===== src/rtl/e203_exu_wbck_arb.sv =====
// Writeback arbiter for the integer register file write port.
// Merges single-cycle ALU results with long-pipe (LSU/MulDiv) results.
// Long-pipe results wait in a small FIFO. The ALU normally has priority.
// An anti-starvation counter forces the FIFO head through after STARVE_MAX
// consecutive ALU wins while the FIFO holds data.
//
// Handshake rule used on both input channels: a transfer happens on a rising
// clock edge when valid and ready are both high in that cycle. Ready never
// depends on valid from the same channel. Once valid is raised, the producer
// holds data/index steady until the transfer.
module e203_exu_wbck_arb #(
  parameter  int XLEN       = 32,
  parameter  int RFIDX_W    = 5,
  parameter  int LP_DEPTH   = 2,
  parameter  int STARVE_MAX = 4,
  localparam int CNT_W      = $clog2(LP_DEPTH + 1)
) (
  input  logic               clk,
  input  logic               rst_n,
  input  logic               alu_wbck_i_valid,
  output logic               alu_wbck_i_ready,
  input  logic [XLEN-1:0]    alu_wbck_i_wdat,
  input  logic [RFIDX_W-1:0] alu_wbck_i_rdidx,
  input  logic               longp_wbck_i_valid,
  output logic               longp_wbck_i_ready,
  input  logic [XLEN-1:0]    longp_wbck_i_wdat,
  input  logic [RFIDX_W-1:0] longp_wbck_i_rdidx,
  output logic               rf_wbck_o_ena,
  output logic [RFIDX_W-1:0] rf_wbck_o_rdidx,
  output logic [XLEN-1:0]    rf_wbck_o_wdat,
  output logic [CNT_W-1:0]   lp_buf_cnt,
  output logic               lp_buf_empty
);

  localparam int PTR_W = (LP_DEPTH > 1) ? $clog2(LP_DEPTH) : 1;
  localparam int STV_W = $clog2(STARVE_MAX + 1);

  logic [XLEN-1:0]    buf_dat [LP_DEPTH];
  logic [RFIDX_W-1:0] buf_idx [LP_DEPTH];
  logic [PTR_W-1:0]   wr_ptr, rd_ptr;
  logic [CNT_W-1:0]   cnt;
  logic [STV_W-1:0]   starve_cnt;

  logic               full, empty, starved;
  logic               alu_win, buf_win, push, pop;
  logic [RFIDX_W-1:0] sel_idx;
  logic [XLEN-1:0]    sel_dat;

  // Pointers wrap at LP_DEPTH so non-power-of-two depths work.
  function automatic logic [PTR_W-1:0] ptr_inc(input logic [PTR_W-1:0] p);
    if (p == PTR_W'(LP_DEPTH - 1)) return '0;
    else return p + 1'b1;
  endfunction

  // Arbitration and handshake decode. Ready depends only on registered state.
  always_comb begin
    full               = (cnt == CNT_W'(LP_DEPTH));
    empty              = (cnt == '0);
    starved            = (starve_cnt == STV_W'(STARVE_MAX));
    alu_wbck_i_ready   = empty | ~starved;
    longp_wbck_i_ready = ~full;
    alu_win            = alu_wbck_i_valid & alu_wbck_i_ready;
    buf_win            = ~empty & ~alu_win;
    push               = longp_wbck_i_valid & ~full;
    pop                = buf_win;
    sel_idx            = alu_win ? alu_wbck_i_rdidx : buf_idx[rd_ptr];
    sel_dat            = alu_win ? alu_wbck_i_wdat  : buf_dat[rd_ptr];
  end

  // FIFO storage needs no reset: occupancy gates every read.
  always_ff @(posedge clk) begin
    if (push) begin
      buf_dat[wr_ptr] <= longp_wbck_i_wdat;
      buf_idx[wr_ptr] <= longp_wbck_i_rdidx;
    end
  end

  // FIFO pointers and occupancy; simultaneous push and pop leave the count unchanged.
  always_ff @(posedge clk or negedge rst_n) begin
    if (!rst_n) begin
      wr_ptr <= '0;
      rd_ptr <= '0;
      cnt    <= '0;
    end else begin
      if (push) wr_ptr <= ptr_inc(wr_ptr);
      if (pop)  rd_ptr <= ptr_inc(rd_ptr);
      if (push && !pop)      cnt <= cnt + 1'b1;
      else if (pop && !push) cnt <= cnt - 1'b1;
    end
  end

  // Count consecutive ALU wins over a waiting FIFO head; saturates at STARVE_MAX.
  always_ff @(posedge clk or negedge rst_n) begin
    if (!rst_n) begin
      starve_cnt <= '0;
    end else if (empty || pop) begin
      starve_cnt <= '0;
    end else if (alu_win && !starved) begin
      starve_cnt <= starve_cnt + 1'b1;
    end
  end

  // Register the winner. A write to x0 is consumed but never strobed.
  always_ff @(posedge clk or negedge rst_n) begin
    if (!rst_n) begin
      rf_wbck_o_ena   <= 1'b0;
      rf_wbck_o_rdidx <= '0;
      rf_wbck_o_wdat  <= '0;
    end else begin
      rf_wbck_o_ena <= (alu_win | buf_win) && (sel_idx != '0);
      if (alu_win | buf_win) begin
        rf_wbck_o_rdidx <= sel_idx;
        rf_wbck_o_wdat  <= sel_dat;
      end
    end
  end

  assign lp_buf_cnt   = cnt;
  assign lp_buf_empty = empty;

endmodule


===== config.mk =====
export PLATFORM = ihp-sg13g2
export DESIGN_NAME = e203_exu_wbck_arb
export DESIGN_NICKNAME = d
export VERILOG_FILES = /design/src/rtl/e203_exu_wbck_arb.sv
export SDC_FILE = /design/constraint.sdc
export NUM_CORES = 1
export LEC_CHECK = 0
export BUFFER_PORTS_ARGS = -buffer_cell sg13g2_buf_4
export CORE_ASPECT_RATIO = 0.9
export CORE_MARGIN = 20
export CORE_UTILIZATION = 45
export DETAILED_ROUTE_END_ITERATION = 12
export PLACE_DENSITY = 0.71
export SETUP_SLACK_MARGIN = 0.02
export SKIP_LAST_GASP = 1
export SYNTH_ARGS = -nofsm -noshare
export SYNTH_HDL_FRONTEND = slang
export SYNTH_SLANG_ARGS = --single-unit

===== constraint.sdc =====
create_clock -name clk -period 1 [get_ports clk]
set_input_delay 0.15 -clock clk [delete_from_list [all_inputs] [get_ports clk]]
set_output_delay 0.15 -clock clk [all_outputs]
set_load 0.01 [all_outputs]

==> results of run 1 <==
[power breakdown]
group	total, uW	switching, uW	internal [uW]
clock	6640	1870	4770
combinational	6330	2370	3960
sequential	10300	835	9500
[logic make-up (layout without fill, tap and decap cells)]
logic type,Yosys count,in the layout
flops,119,119
compound gates,106,106
mux,94,94
simple gates,93,93
buf+inv,38,320
xor+xnor,4,4
other cells,1,74
[worst max-delay path: stages, from the launching register on]
cell      delay (ns)
dfrbpq_2        0.18
or2_2           0.17
inv_8           0.03
buf_2           0.07
buf_8           0.07
buf_8           0.07
buf_8           0.06
[routing by layer]
layer   wire length [um]  share of wire
Metal3              9610           0.44
Metal4               270          0.012
Metal5                 0              0
Metal2             11800           0.54
[timing repair]
item / 4_1_cts / 5_1_grt
pin swaps: 4 / 6
resized for setup: 23 / 19
endpoints found under the hold margin: 76 / 0
hold buffers: 39 / 0
endpoints found under the setup margin: 72 / 118
setup buffers: 16 / 9
[final timing paths]
check / slack [ns] / from / end / cells past startpoint
max: -0.16 / lp_buf_cnt[1] / lp_buf_empty / 6
min: 0.06 / alu_wbck_i_wdat[18] / rf_wbck_o_wdat[18] / 4
max reg2reg: -0.14 / lp_buf_cnt[1] / buf_dat[1][25] / 9
min reg2reg: 0.31 / wr_ptr / wr_ptr / 1
max in group asynchronous: 0.28 / rst_n / rf_wbck_o_wdat[25] / 4
min in group asynchronous: 0.38 / rst_n / rf_wbck_o_wdat[11] / 2
[state kept, by name, summed over array words and instances, names as in the netlist]
signal	flops
buf_dat	64
buf_idx	10
lp_buf_cnt	2
rd_ptr	1
rf_wbck_o_ena	1
rf_wbck_o_rdidx	5
rf_wbck_o_wdat	32
starve_cnt	3
wr_ptr	1
[cell type report]
class,instances,area (um^2),area share
clock buffer,50,1510,0.0975
clock inverter,9,49.0,0.00316
multi-input combinational,297,3660,0.236
tie,74,537,0.0347
timing repair buffer,259,3880,0.250
inverter,2,25.4,0.00164
sequential,119,5830,0.376
[cell usage in the layout (no fill, tap or decap), types with 2 or more instances in the layout]
master / instances
buf_4: 124
dfrbpq_1: 117
mux2_1: 84
tiehi: 74
buf_8: 62
buf_1: 40
dlygate4sd3_1: 39
a21oi_1: 36
nor2b_1: 35
o21ai_1: 35
and2_1: 33
a22oi_1: 32
buf_16: 22
buf_2: 22
mux2_2: 10
inv_1: 9
nand2_1: 5
nor2_1: 4
xnor2_1: 3
nand3_1: 3
nand2b_1: 2
nor3_1: 2
nor4_1: 2
nor2_2: 2
a21o_1: 2
dfrbpq_2: 2
[through the flow]
stage	util	setup TNS (ns)	setup WS, ns
after floorplan	-	-0.794	-0.0619
after global placement	0.597	-0.291	-0.0168
after detailed placement	0.597	-1.27	-0.0499
after CTS	0.717	-6.08	-0.177
after global routing	0.725	-14.46	-0.224
final	0.725	-7.87	-0.164
==> out/qor.txt, run 1 <==
period utilization = 1.16
Compound-Gate Fraction of Synth Area = 0.103
max-fanout violation count = 1
die area = 35800 um^2
routability cong. = 0.531
# placed instances = 689
Most Crowded Layer GR = Metal2
Fmax = 859 MHz
area of the mapped netlist = 10000 um^2
HP Class = in -> reg
DRC Markers = 0
Setup Viol. Count Final = 98
clock skew = 0.00465 ns
worst-margin pin slew = 0.249 ns
Die Y = 182 um
clk slew on worst S/H paths = 0.02 ns
Initial DRT Pass Iterations = 4
layout cell share with drive strength beyond 1 = 0.307
failing checks = fanout limit, setup timing
starting density of the core = 0.469
I/O pins = 121
most frequent cell after synthesis = dfrbpq_1
first-pass GRT wire length = 33.1 mm
cell count after synthesis = 455
Clock Path Buffers = 3
# Taps = 0
XOR/XNOR Fraction of Synth Area = 0.00580
overall routed net length = 21.7 mm
post-route ant nets = 0
Non-Filler Instances = 810
Finished Cell Area = 15500 um^2
die width = 197 um
Lkg Pwr = 0.539 uW
DR iter-0 viols = 120
Final min period = 1.16 ns
core area = 21400 um^2
Startpoint Class = flop
crit path DAT = 1.01 ns
DP Area = 12700 um^2
CTS Buf Count = 49
GR Util Metal2 = 0.199
max_cap viols = 0
total track usage = 0.0805
Pwr per Cell Area = 1500 nW/um^2
critical path endpoint category = output port
Yosys reg bits = 119
Synth top cells by count = dfrbpq_1, mux2_1, a21oi_1, nor2b_1, o21ai_1
outcome = finished, violations left
share of the synthesized area in the top cell type = 0.582
port buffer count = 120
DR vias = 4366
RSZ-0062 raised after global routing = yes
via count of the first global-routing pass = 4847
routed len/inst = 26.8 um
largest net degree at the start of global routing = 17
max-slew violation count = 0
grt Metal4 use = 0
nets = 880
Most used DFF post-synth = dfrbpq_1
simple-gate share of the synthesized area = 0.0837
via/cell ratio = 5.39
CTS tree = done
critical path class = reg -> out
CP required = 0.85 ns
Max FO, Critical Path = 2
Synthesis Warnings = 1
final worst slack = -0.164 ns
Root Driver = buf_8
top cells by area, synth = dfrbpq_1, mux2_1, a22oi_1, a21oi_1, nor2b_1
Relative slew margins = 0.901
Peak VDD IR = 0.00801 V
Metal3 usage = 0.130
largest family of logic cells by synthesized area = multiplexers
mux cell area share after synthesis = 0.172
WHS = 0.0618 ns
dpl hpwl = 15.9 mm
post-synth top area cell = dfrbpq_1
register area share after synthesis = 0.582
H-tree Lvls = 5
Rows = 36
Avg Cell Area, Syn = 22.0 um^2
antenna cells = 0
initial antenna violation count = 0
fill cell count = 877
global route total overflow = 0
Area Overhead vs Synth = 54.7%
power after layout = 23300 uW
worst skew pair latency = 0.36 ns
Hold Fails Final Rpt = 0
post-synth cell types = 30
CTS sink count = 119
Note: power is estimated with default switching activity, not from simulation.
==> run 2: changes to the inputs <==
CORE_UTILIZATION = 30   (was 45)
PLACE_DENSITY = not set   (was 0.71)
==> run 2 against run 1 <==
Compared with the run above:
- the flow still finishes with violations (fanout limit, setup timing)
- final area rose by 3.3%
- non-clock buffer count rose by 7
- via count fell by 3.4%
- sequential power barely moved
- clock-buffer cell count fell by 1
- cell count rose by 0.74%
- total power rose by 1.4%
- clock skew fell by 0.00087 ns
- critical endpoint is now alu_wbck_i_ready
- largest cell class unchanged
- highest routed layer unchanged
==> out/qor.txt, run 2 (synthesized netlist as in run 1, its figures left out) <==
nets = 887 (was 880)
initial antenna violation count = 0 (unchanged)
Lkg Pwr = 1.21 uW (was 0.539 uW)
via count of the first global-routing pass = 4616 (was 4847)
dpl hpwl = 16.1 mm (was 15.9 mm)
layout cell share with drive strength beyond 1 = 0.316 (was 0.307)
DR vias = 4216 (was 4366)
most common cell after layout, fill and taps aside = buf_4 (unchanged)
global route total overflow = 0 (unchanged)
combinational power share = 0.282 (was 0.272)
most frequent cells in the layout = buf_4, dfrbpq_1, mux2_1 (unchanged)
power after layout = 23600 uW (was 23300 uW)
Final min period = 1.18 ns (was 1.16 ns)
clock power share = 0.280 (was 0.285)
Pwr per Cell Area = 1480 nW/um^2 (was 1500 nW/um^2)
antenna cells = 0 (unchanged)
worst-margin pin slew = 0.243 ns (was 0.249 ns)
Root Driver = buf_8 (unchanged)
DRC Markers = 0 (unchanged)
# Taps = 0 (unchanged)
end of the worst register-to-register path = rf_wbck_o_ena (was buf_dat[1][25])
largest reg by FF count = buf_dat (unchanged)
port buffer count = 120 (unchanged)
Clock Path Buffers = 3 (unchanged)
Area Overhead vs Synth = 59.8% (was 54.7%)
total track usage = 0.0576 (was 0.0805)
clk slew on worst S/H paths = 0.02 ns (about the same)
RSZ-0062 raised after global routing = yes (unchanged)
post-route ant nets = 0 (unchanged)
Die Y = 213 um (was 182 um)
CP required = 0.85 ns (about the same)
max_cap viols = 0 (unchanged)
Sw Pwr = 5040 uW (was 5070 uW)
via/cell ratio = 5.17 (was 5.39)
final worst slack = -0.178 ns (was -0.164 ns)
critical path class = reg -> out (unchanged)
first-pass GRT wire length = 32.3 mm (was 33.1 mm)
largest net degree at the start of global routing = 17 (unchanged)
critical path endpoint category = output port (unchanged)
switching share of power = 0.213 (was 0.218)
Initial DRT Pass Iterations = 4 (unchanged)
HP Class = in -> async (was in -> reg)
die width = 233 um (was 197 um)
flop-to-flop setup slack = -0.16 ns (was -0.14 ns)
Finished Cell Area = 16000 um^2 (was 15500 um^2)
outcome = finished, violations left (unchanged)
Startpoint Class = flop (unchanged)
DP Area = 12700 um^2 (about the same)
overall routed net length = 21.9 mm (was 21.7 mm)
DR iter-0 viols = 146 (was 120)
Seq pwr share = 0.437 (was 0.444)
Largest regs = buf_dat x64, rf_wbck_o_wdat x32, buf_idx x10 (unchanged)
Relative slew margins = 0.903 (was 0.901)
Rows = 45 (was 36)
core area = 32700 um^2 (was 21400 um^2)
routability cong. = 0.539 (was 0.531)
CTS Buf Count = 49 (unchanged)
starting density of the core = 0.307 (was 0.469)
worst skew pair latency = 0.36 ns (about the same)
CTS tree = done (unchanged)
crit path DAT = 1.03 ns (was 1.01 ns)
Peak VDD IR = 0.0116 V (was 0.00801 V)
period utilization = 1.18 (was 1.16)
Final Util = 0.490 (was 0.725)
cell internal pwr = 18600 uW (was 18200 uW)
clock skew = 0.00378 ns (was 0.00465 ns)
number of flip-flops in the largest register = 64 (unchanged)
max-fanout violation count = 1 (unchanged)
FF-to-FF path depth = 8 (was 9)
I/O pins = 121 (unchanged)
CTS sink count = 119 (unchanged)
Setup Viol. Count Final = 117 (was 98)
die area = 49600 um^2 (was 35800 um^2)
Critical R2R Launch = lp_buf_cnt[1] (unchanged)
routed len/inst = 26.8 um (about the same)
max-slew violation count = 0 (unchanged)
Max FO, Critical Path = 2 (unchanged)
end of the critical path = alu_wbck_i_ready (was lp_buf_empty)
failing checks = fanout limit, setup timing (unchanged)
Hold Fails Final Rpt = 0 (unchanged)
Fmax = 849 MHz (was 859 MHz)
H-tree Lvls = 5 (unchanged)
CP startpoint = lp_buf_cnt[1] (unchanged)
==> run 2: power by group through the flow <==
stage | clock network (uW) | logic [uW] | registers (uW)
3_3_place_gp | 0 | 5410 | 10400
2_1_floorplan | 0 | 3330 | 10200
5_1_grt | 6970 | 7190 | 10500
6_report | 6630 | 6680 | 10300
4_1_cts | 6690 | 6020 | 10300
3_5_place_dp | 0 | 5470 | 10400
==> run 2: metal layers <==
| metal | track usage | vias to the layer above | wire length, um |
|---|---|---|---|
| Metal1 | - | 2357 | - |
| Metal2 | 0.137 | 1829 | 12000 |
| Metal3 | 0.0975 | 30 | 9720 |
| Metal4 | 0 | 0 | 129 |
| Metal5 | 0 | - | 0 |
==> run 2: layout make-up <==
type                            instances  area (um^2)
Fill cell                            1788        16700
Sequential cell                       119         5840
Timing Repair Buffer                  266         4370
Multi-Input combinational cell        297         3680
Clock buffer                           49         1500
Tie cell                               74          537
Clock inverter                          9         49.0
Inverter                                2         25.4
==> run 2: repair_timing <==
action / 4_1_cts / 5_1_grt
pin swaps: 4 / 44
endpoints found under the hold margin: 74 / 0
setup endpoints to repair: 88 / 121
hold buffers: 37 / 0
resized for setup: 35 / 54
setup buffers: 11 / 21
==> run 2: worst min path at each step <==
stage | from | depth (start not counted) | end
floorplan | rst_n | 0 | rd_ptr
global route | rst_n | 1 | rf_wbck_o_wdat[20]
CTS | rst_n | 1 | rf_wbck_o_wdat[20]
detailed placement | wr_ptr | 1 | wr_ptr
finish | rst_n | 1 | wr_ptr
global placement | wr_ptr | 1 | wr_ptr
==> run 2: worst max-delay path, stage by stage (launching register included) <==
cell and delay (ns):
dfrbpq_2 0.19, or2_2 0.12, inv_8 0.03, or3_1 0.16, buf_8 0.09, buf_8 0.07
==> run 2: through the flow <==
step | setup WS (ns) | hold slack, ns | TNS [ns] | instances
final | -0.178 | 0.0254 | -8.65 | 816
after global placement | -0.0332 | 0.290 | -0.372 | 691
after global routing | -0.232 | 0.0147 | -13.37 | 816
after CTS | -0.187 | 0.0170 | -4.22 | 797
after detailed placement | -0.0611 | 0.291 | -0.965 | 691
after floorplan | -0.0619 | 0.247 | -0.794 | 528
==> run 3: changes to the inputs <==
CORE_MARGIN = not set   (was 20)
==> run 3 against run 2 <==
Compared with the run above:
- the run still ends with fanout limit, setup timing unresolved
- clock-buffer cell count stayed put
- flip-flop and latch count is the same
- worst setup slack got worse by 0.039 ns
- utilization decreased by 0.61 points
- cell count down 0.49%
- largest cell class unchanged
- non-clock buffer count fell by 4
==> out/qor.txt, run 3 (synthesized netlist as in run 1, its figures left out) <==
antenna cells = 0 (unchanged)
HP Class = in -> reg (was in -> async)
global route total overflow = 0 (unchanged)
Peak VDD IR = 0.0311 V (was 0.0116 V)
Pwr per Cell Area = 1490 nW/um^2 (was 1480 nW/um^2)
most frequent cells in the layout = buf_4, dfrbpq_1, mux2_1 (unchanged)
RSZ-0062 raised after global routing = yes (unchanged)
die width = 228 um (was 233 um)
Fmax = 822 MHz (was 849 MHz)
worst-margin pin slew = 0.221 ns (was 0.243 ns)
critical path class = reg -> out (unchanged)
I/O pins = 121 (unchanged)
Rows = 45 (unchanged)
DRC Markers = 0 (unchanged)
core area = 32700 um^2 (unchanged)
period utilization = 1.22 (was 1.18)
Initial DRT Pass Iterations = 4 (unchanged)
Largest regs = buf_dat x64, rf_wbck_o_wdat x32, buf_idx x10 (unchanged)
Worst Hold Path Cells = 4
worst skew pair latency = 0.36 ns (about the same)
# Taps = 0 (unchanged)
fill cell count = 1813 (was 1788)
port buffer count = 120 (unchanged)
H-tree Lvls = 5 (unchanged)
post-route ant nets = 0 (unchanged)
largest net degree at the start of global routing = 17 (unchanged)
Clock Path Buffers = 3 (unchanged)
sequential cell area = 5830 um^2 (was 5840 um^2)
dpl hpwl = 15.7 mm (was 16.1 mm)
clock power share = 0.281 (was 0.280)
CTS tree = done (unchanged)
die area = 47400 um^2 (was 49600 um^2)
end of the worst register-to-register path = rf_wbck_o_rdidx[0] (was rf_wbck_o_ena)
switching share of power = 0.211 (was 0.213)
hold_sp = alu_wbck_i_wdat[28]
DR iter-0 viols = 138 (was 146)
FF-to-FF path depth = 7 (was 8)
Hold Fails Final Rpt = 0 (unchanged)
critical-path cell list = or2_2 > inv_8 > or3_1 > buf_8 > buf_16 > buf_8 (was or2_2 > inv_8 > or3_1 > buf_8 > buf_8)
overall routed net length = 20.9 mm (was 21.9 mm)
Sw Pwr = 4970 uW (was 5040 uW)
crit path DAT = 1.07 ns (was 1.03 ns)
largest reg by FF count = buf_dat (unchanged)
number of flip-flops in the largest register = 64 (unchanged)
Area Overhead vs Synth = 57.8% (was 59.8%)
critical path endpoint category = output port (unchanged)
pre-CTS setup slack = -0.0673 ns (was -0.0611 ns)
Lkg Pwr = 1.22 uW (was 1.21 uW)
most common cell after layout, fill and taps aside = buf_4 (unchanged)
via count of the first global-routing pass = 4791 (was 4616)
wire length on Metal2 = 11.3 mm (was 12.0 mm)
cell internal pwr = 18500 uW (was 18600 uW)
final worst slack = -0.217 ns (was -0.178 ns)
Sum Neg Setup Slack = -6.22 ns (was -8.65 ns)
via/cell ratio = 5.16 (was 5.17)
total track usage = 0.0603 (was 0.0576)
flop-to-flop setup slack = -0.12 ns (was -0.16 ns)
CTS Buf Count = 49 (unchanged)
initial antenna violation count = 0 (unchanged)
nets = 883 (was 887)
CP dominant cell by count = buf_8 (unchanged)
routed len/inst = 25.7 um (was 26.8 um)
hold path endpoint = rf_wbck_o_wdat[28]
CP required = 0.85 ns (about the same)
WL Metal4 = 63 um (was 129 um)
DR vias = 4193 (was 4216)
Max FO, Critical Path = 2 (unchanged)
clock skew = 0.00358 ns (was 0.00378 ns)
Startpoint Class = flop (unchanged)
failing checks = fanout limit, setup timing (unchanged)
Final min period = 1.22 ns (was 1.18 ns)
max_cap viols = 0 (unchanged)
top sig layer = Metal4 (unchanged)
Critical R2R Launch = lp_buf_cnt[1] (unchanged)
outcome = finished, violations left (unchanged)
Metal3 WL post-DR = 9.50 mm (was 9.72 mm)
area taken by multi-input logic gates = 3670 um^2 (was 3680 um^2)
Die Y = 208 um (was 213 um)
Seq pwr share = 0.439 (was 0.437)
combinational power share = 0.280 (was 0.282)
Root Driver = buf_8 (unchanged)
Setup Viol. Count Final = 116 (was 117)
slowest stage delay, CP = 0.18 ns (was 0.19 ns)
max-fanout violation count = 1 (unchanged)
max-slew violation count = 0 (unchanged)
Relative slew margins = 0.912 (was 0.903)
routability cong. = 0.515 (was 0.539)
clk slew on worst S/H paths = 0.02 ns (about the same)
layout cell share with drive strength beyond 1 = 0.304 (was 0.316)
starting density of the core = 0.307 (unchanged)
CP max-delay cell = dfrbpq_2 (unchanged)
first-pass GRT wire length = 32.4 mm (was 32.3 mm)
CTS sink count = 119 (unchanged)
## run 3: cell count changes in the layout (fill, tap and decap cells not counted), moves of 2 or more
cell	change
buf_1	+3
buf_2	-6
buf_8	-2
buf_4	+4
buf_16	-4
## run 3: critical path: cells and delay by family, from the launching register on
kind	cells	cell delay [ns]
buf+inv	4	0.26
flops	1	0.18
simple gates	2	0.27
## run 3: power by group through the flow
stage               clock network [uW]  logic, uW  registers, uW
global route                      6960       7110          10500
CTS                               6700       6590          10300
global placement                     0       5520          10400
floorplan                            0       3330          10200
finish                            6610       6590          10300
detailed placement                   0       5580          10400
## run 3: what timing repair did
item                                    4_1_cts  5_1_grt
endpoints found under the setup margin      101      120
hold buffers                                 38        0
setup buffers                                19        5
pin swaps                                    22        5
gates resized for setup                      54        9
hold endpoints to repair                     75        0
## run 3: cell type report
cell class,instances,share of cell area
timing repair buffer,262,0.265
clock inverter,9,0.00310
sequential,119,0.369
multi-input combinational,297,0.232
tie,74,0.0340
clock buffer,49,0.0952
inverter,2,0.00161
## run 3: metal layers
layer,vias up,GRT usage
Metal3,22,0.103
Metal5,-,0
Metal2,1819,0.142
Metal1,2352,-
Metal4,0,0
## run 3: per-stage QoR
step | instances | power [uW] | instance area (um^2) | hold slack (ns) | util
finish | 812 | 23500 | 15800 | 0.0642 | 0.484
floorplan | 528 | 13600 | 10600 | 0.247 | -
detailed placement | 697 | 16000 | 12800 | 0.309 | 0.392
global route | 812 | 24600 | 15800 | 0.0392 | 0.484
CTS | 812 | 23600 | 15800 | 0.0317 | 0.482
global placement | 697 | 15900 | 12800 | 0.282 | 0.392
## run 3: worst max path at each step
stage | from | end | slack [ns] | depth (start not counted)
6_report | lp_buf_cnt[1] | alu_wbck_i_ready | -0.22 | 6
2_1_floorplan | lp_buf_cnt[0] | rf_wbck_o_rdidx[3] | -0.06 | 8
4_1_cts | lp_buf_cnt[0] | alu_wbck_i_ready | -0.26 | 6
3_3_place_gp | lp_buf_cnt[1] | rf_wbck_o_wdat[28] | -0.03 | 7
3_5_place_dp | lp_buf_cnt[1] | rf_wbck_o_wdat[20] | -0.07 | 7
5_1_grt | lp_buf_cnt[0] | alu_wbck_i_ready | -0.29 | 6
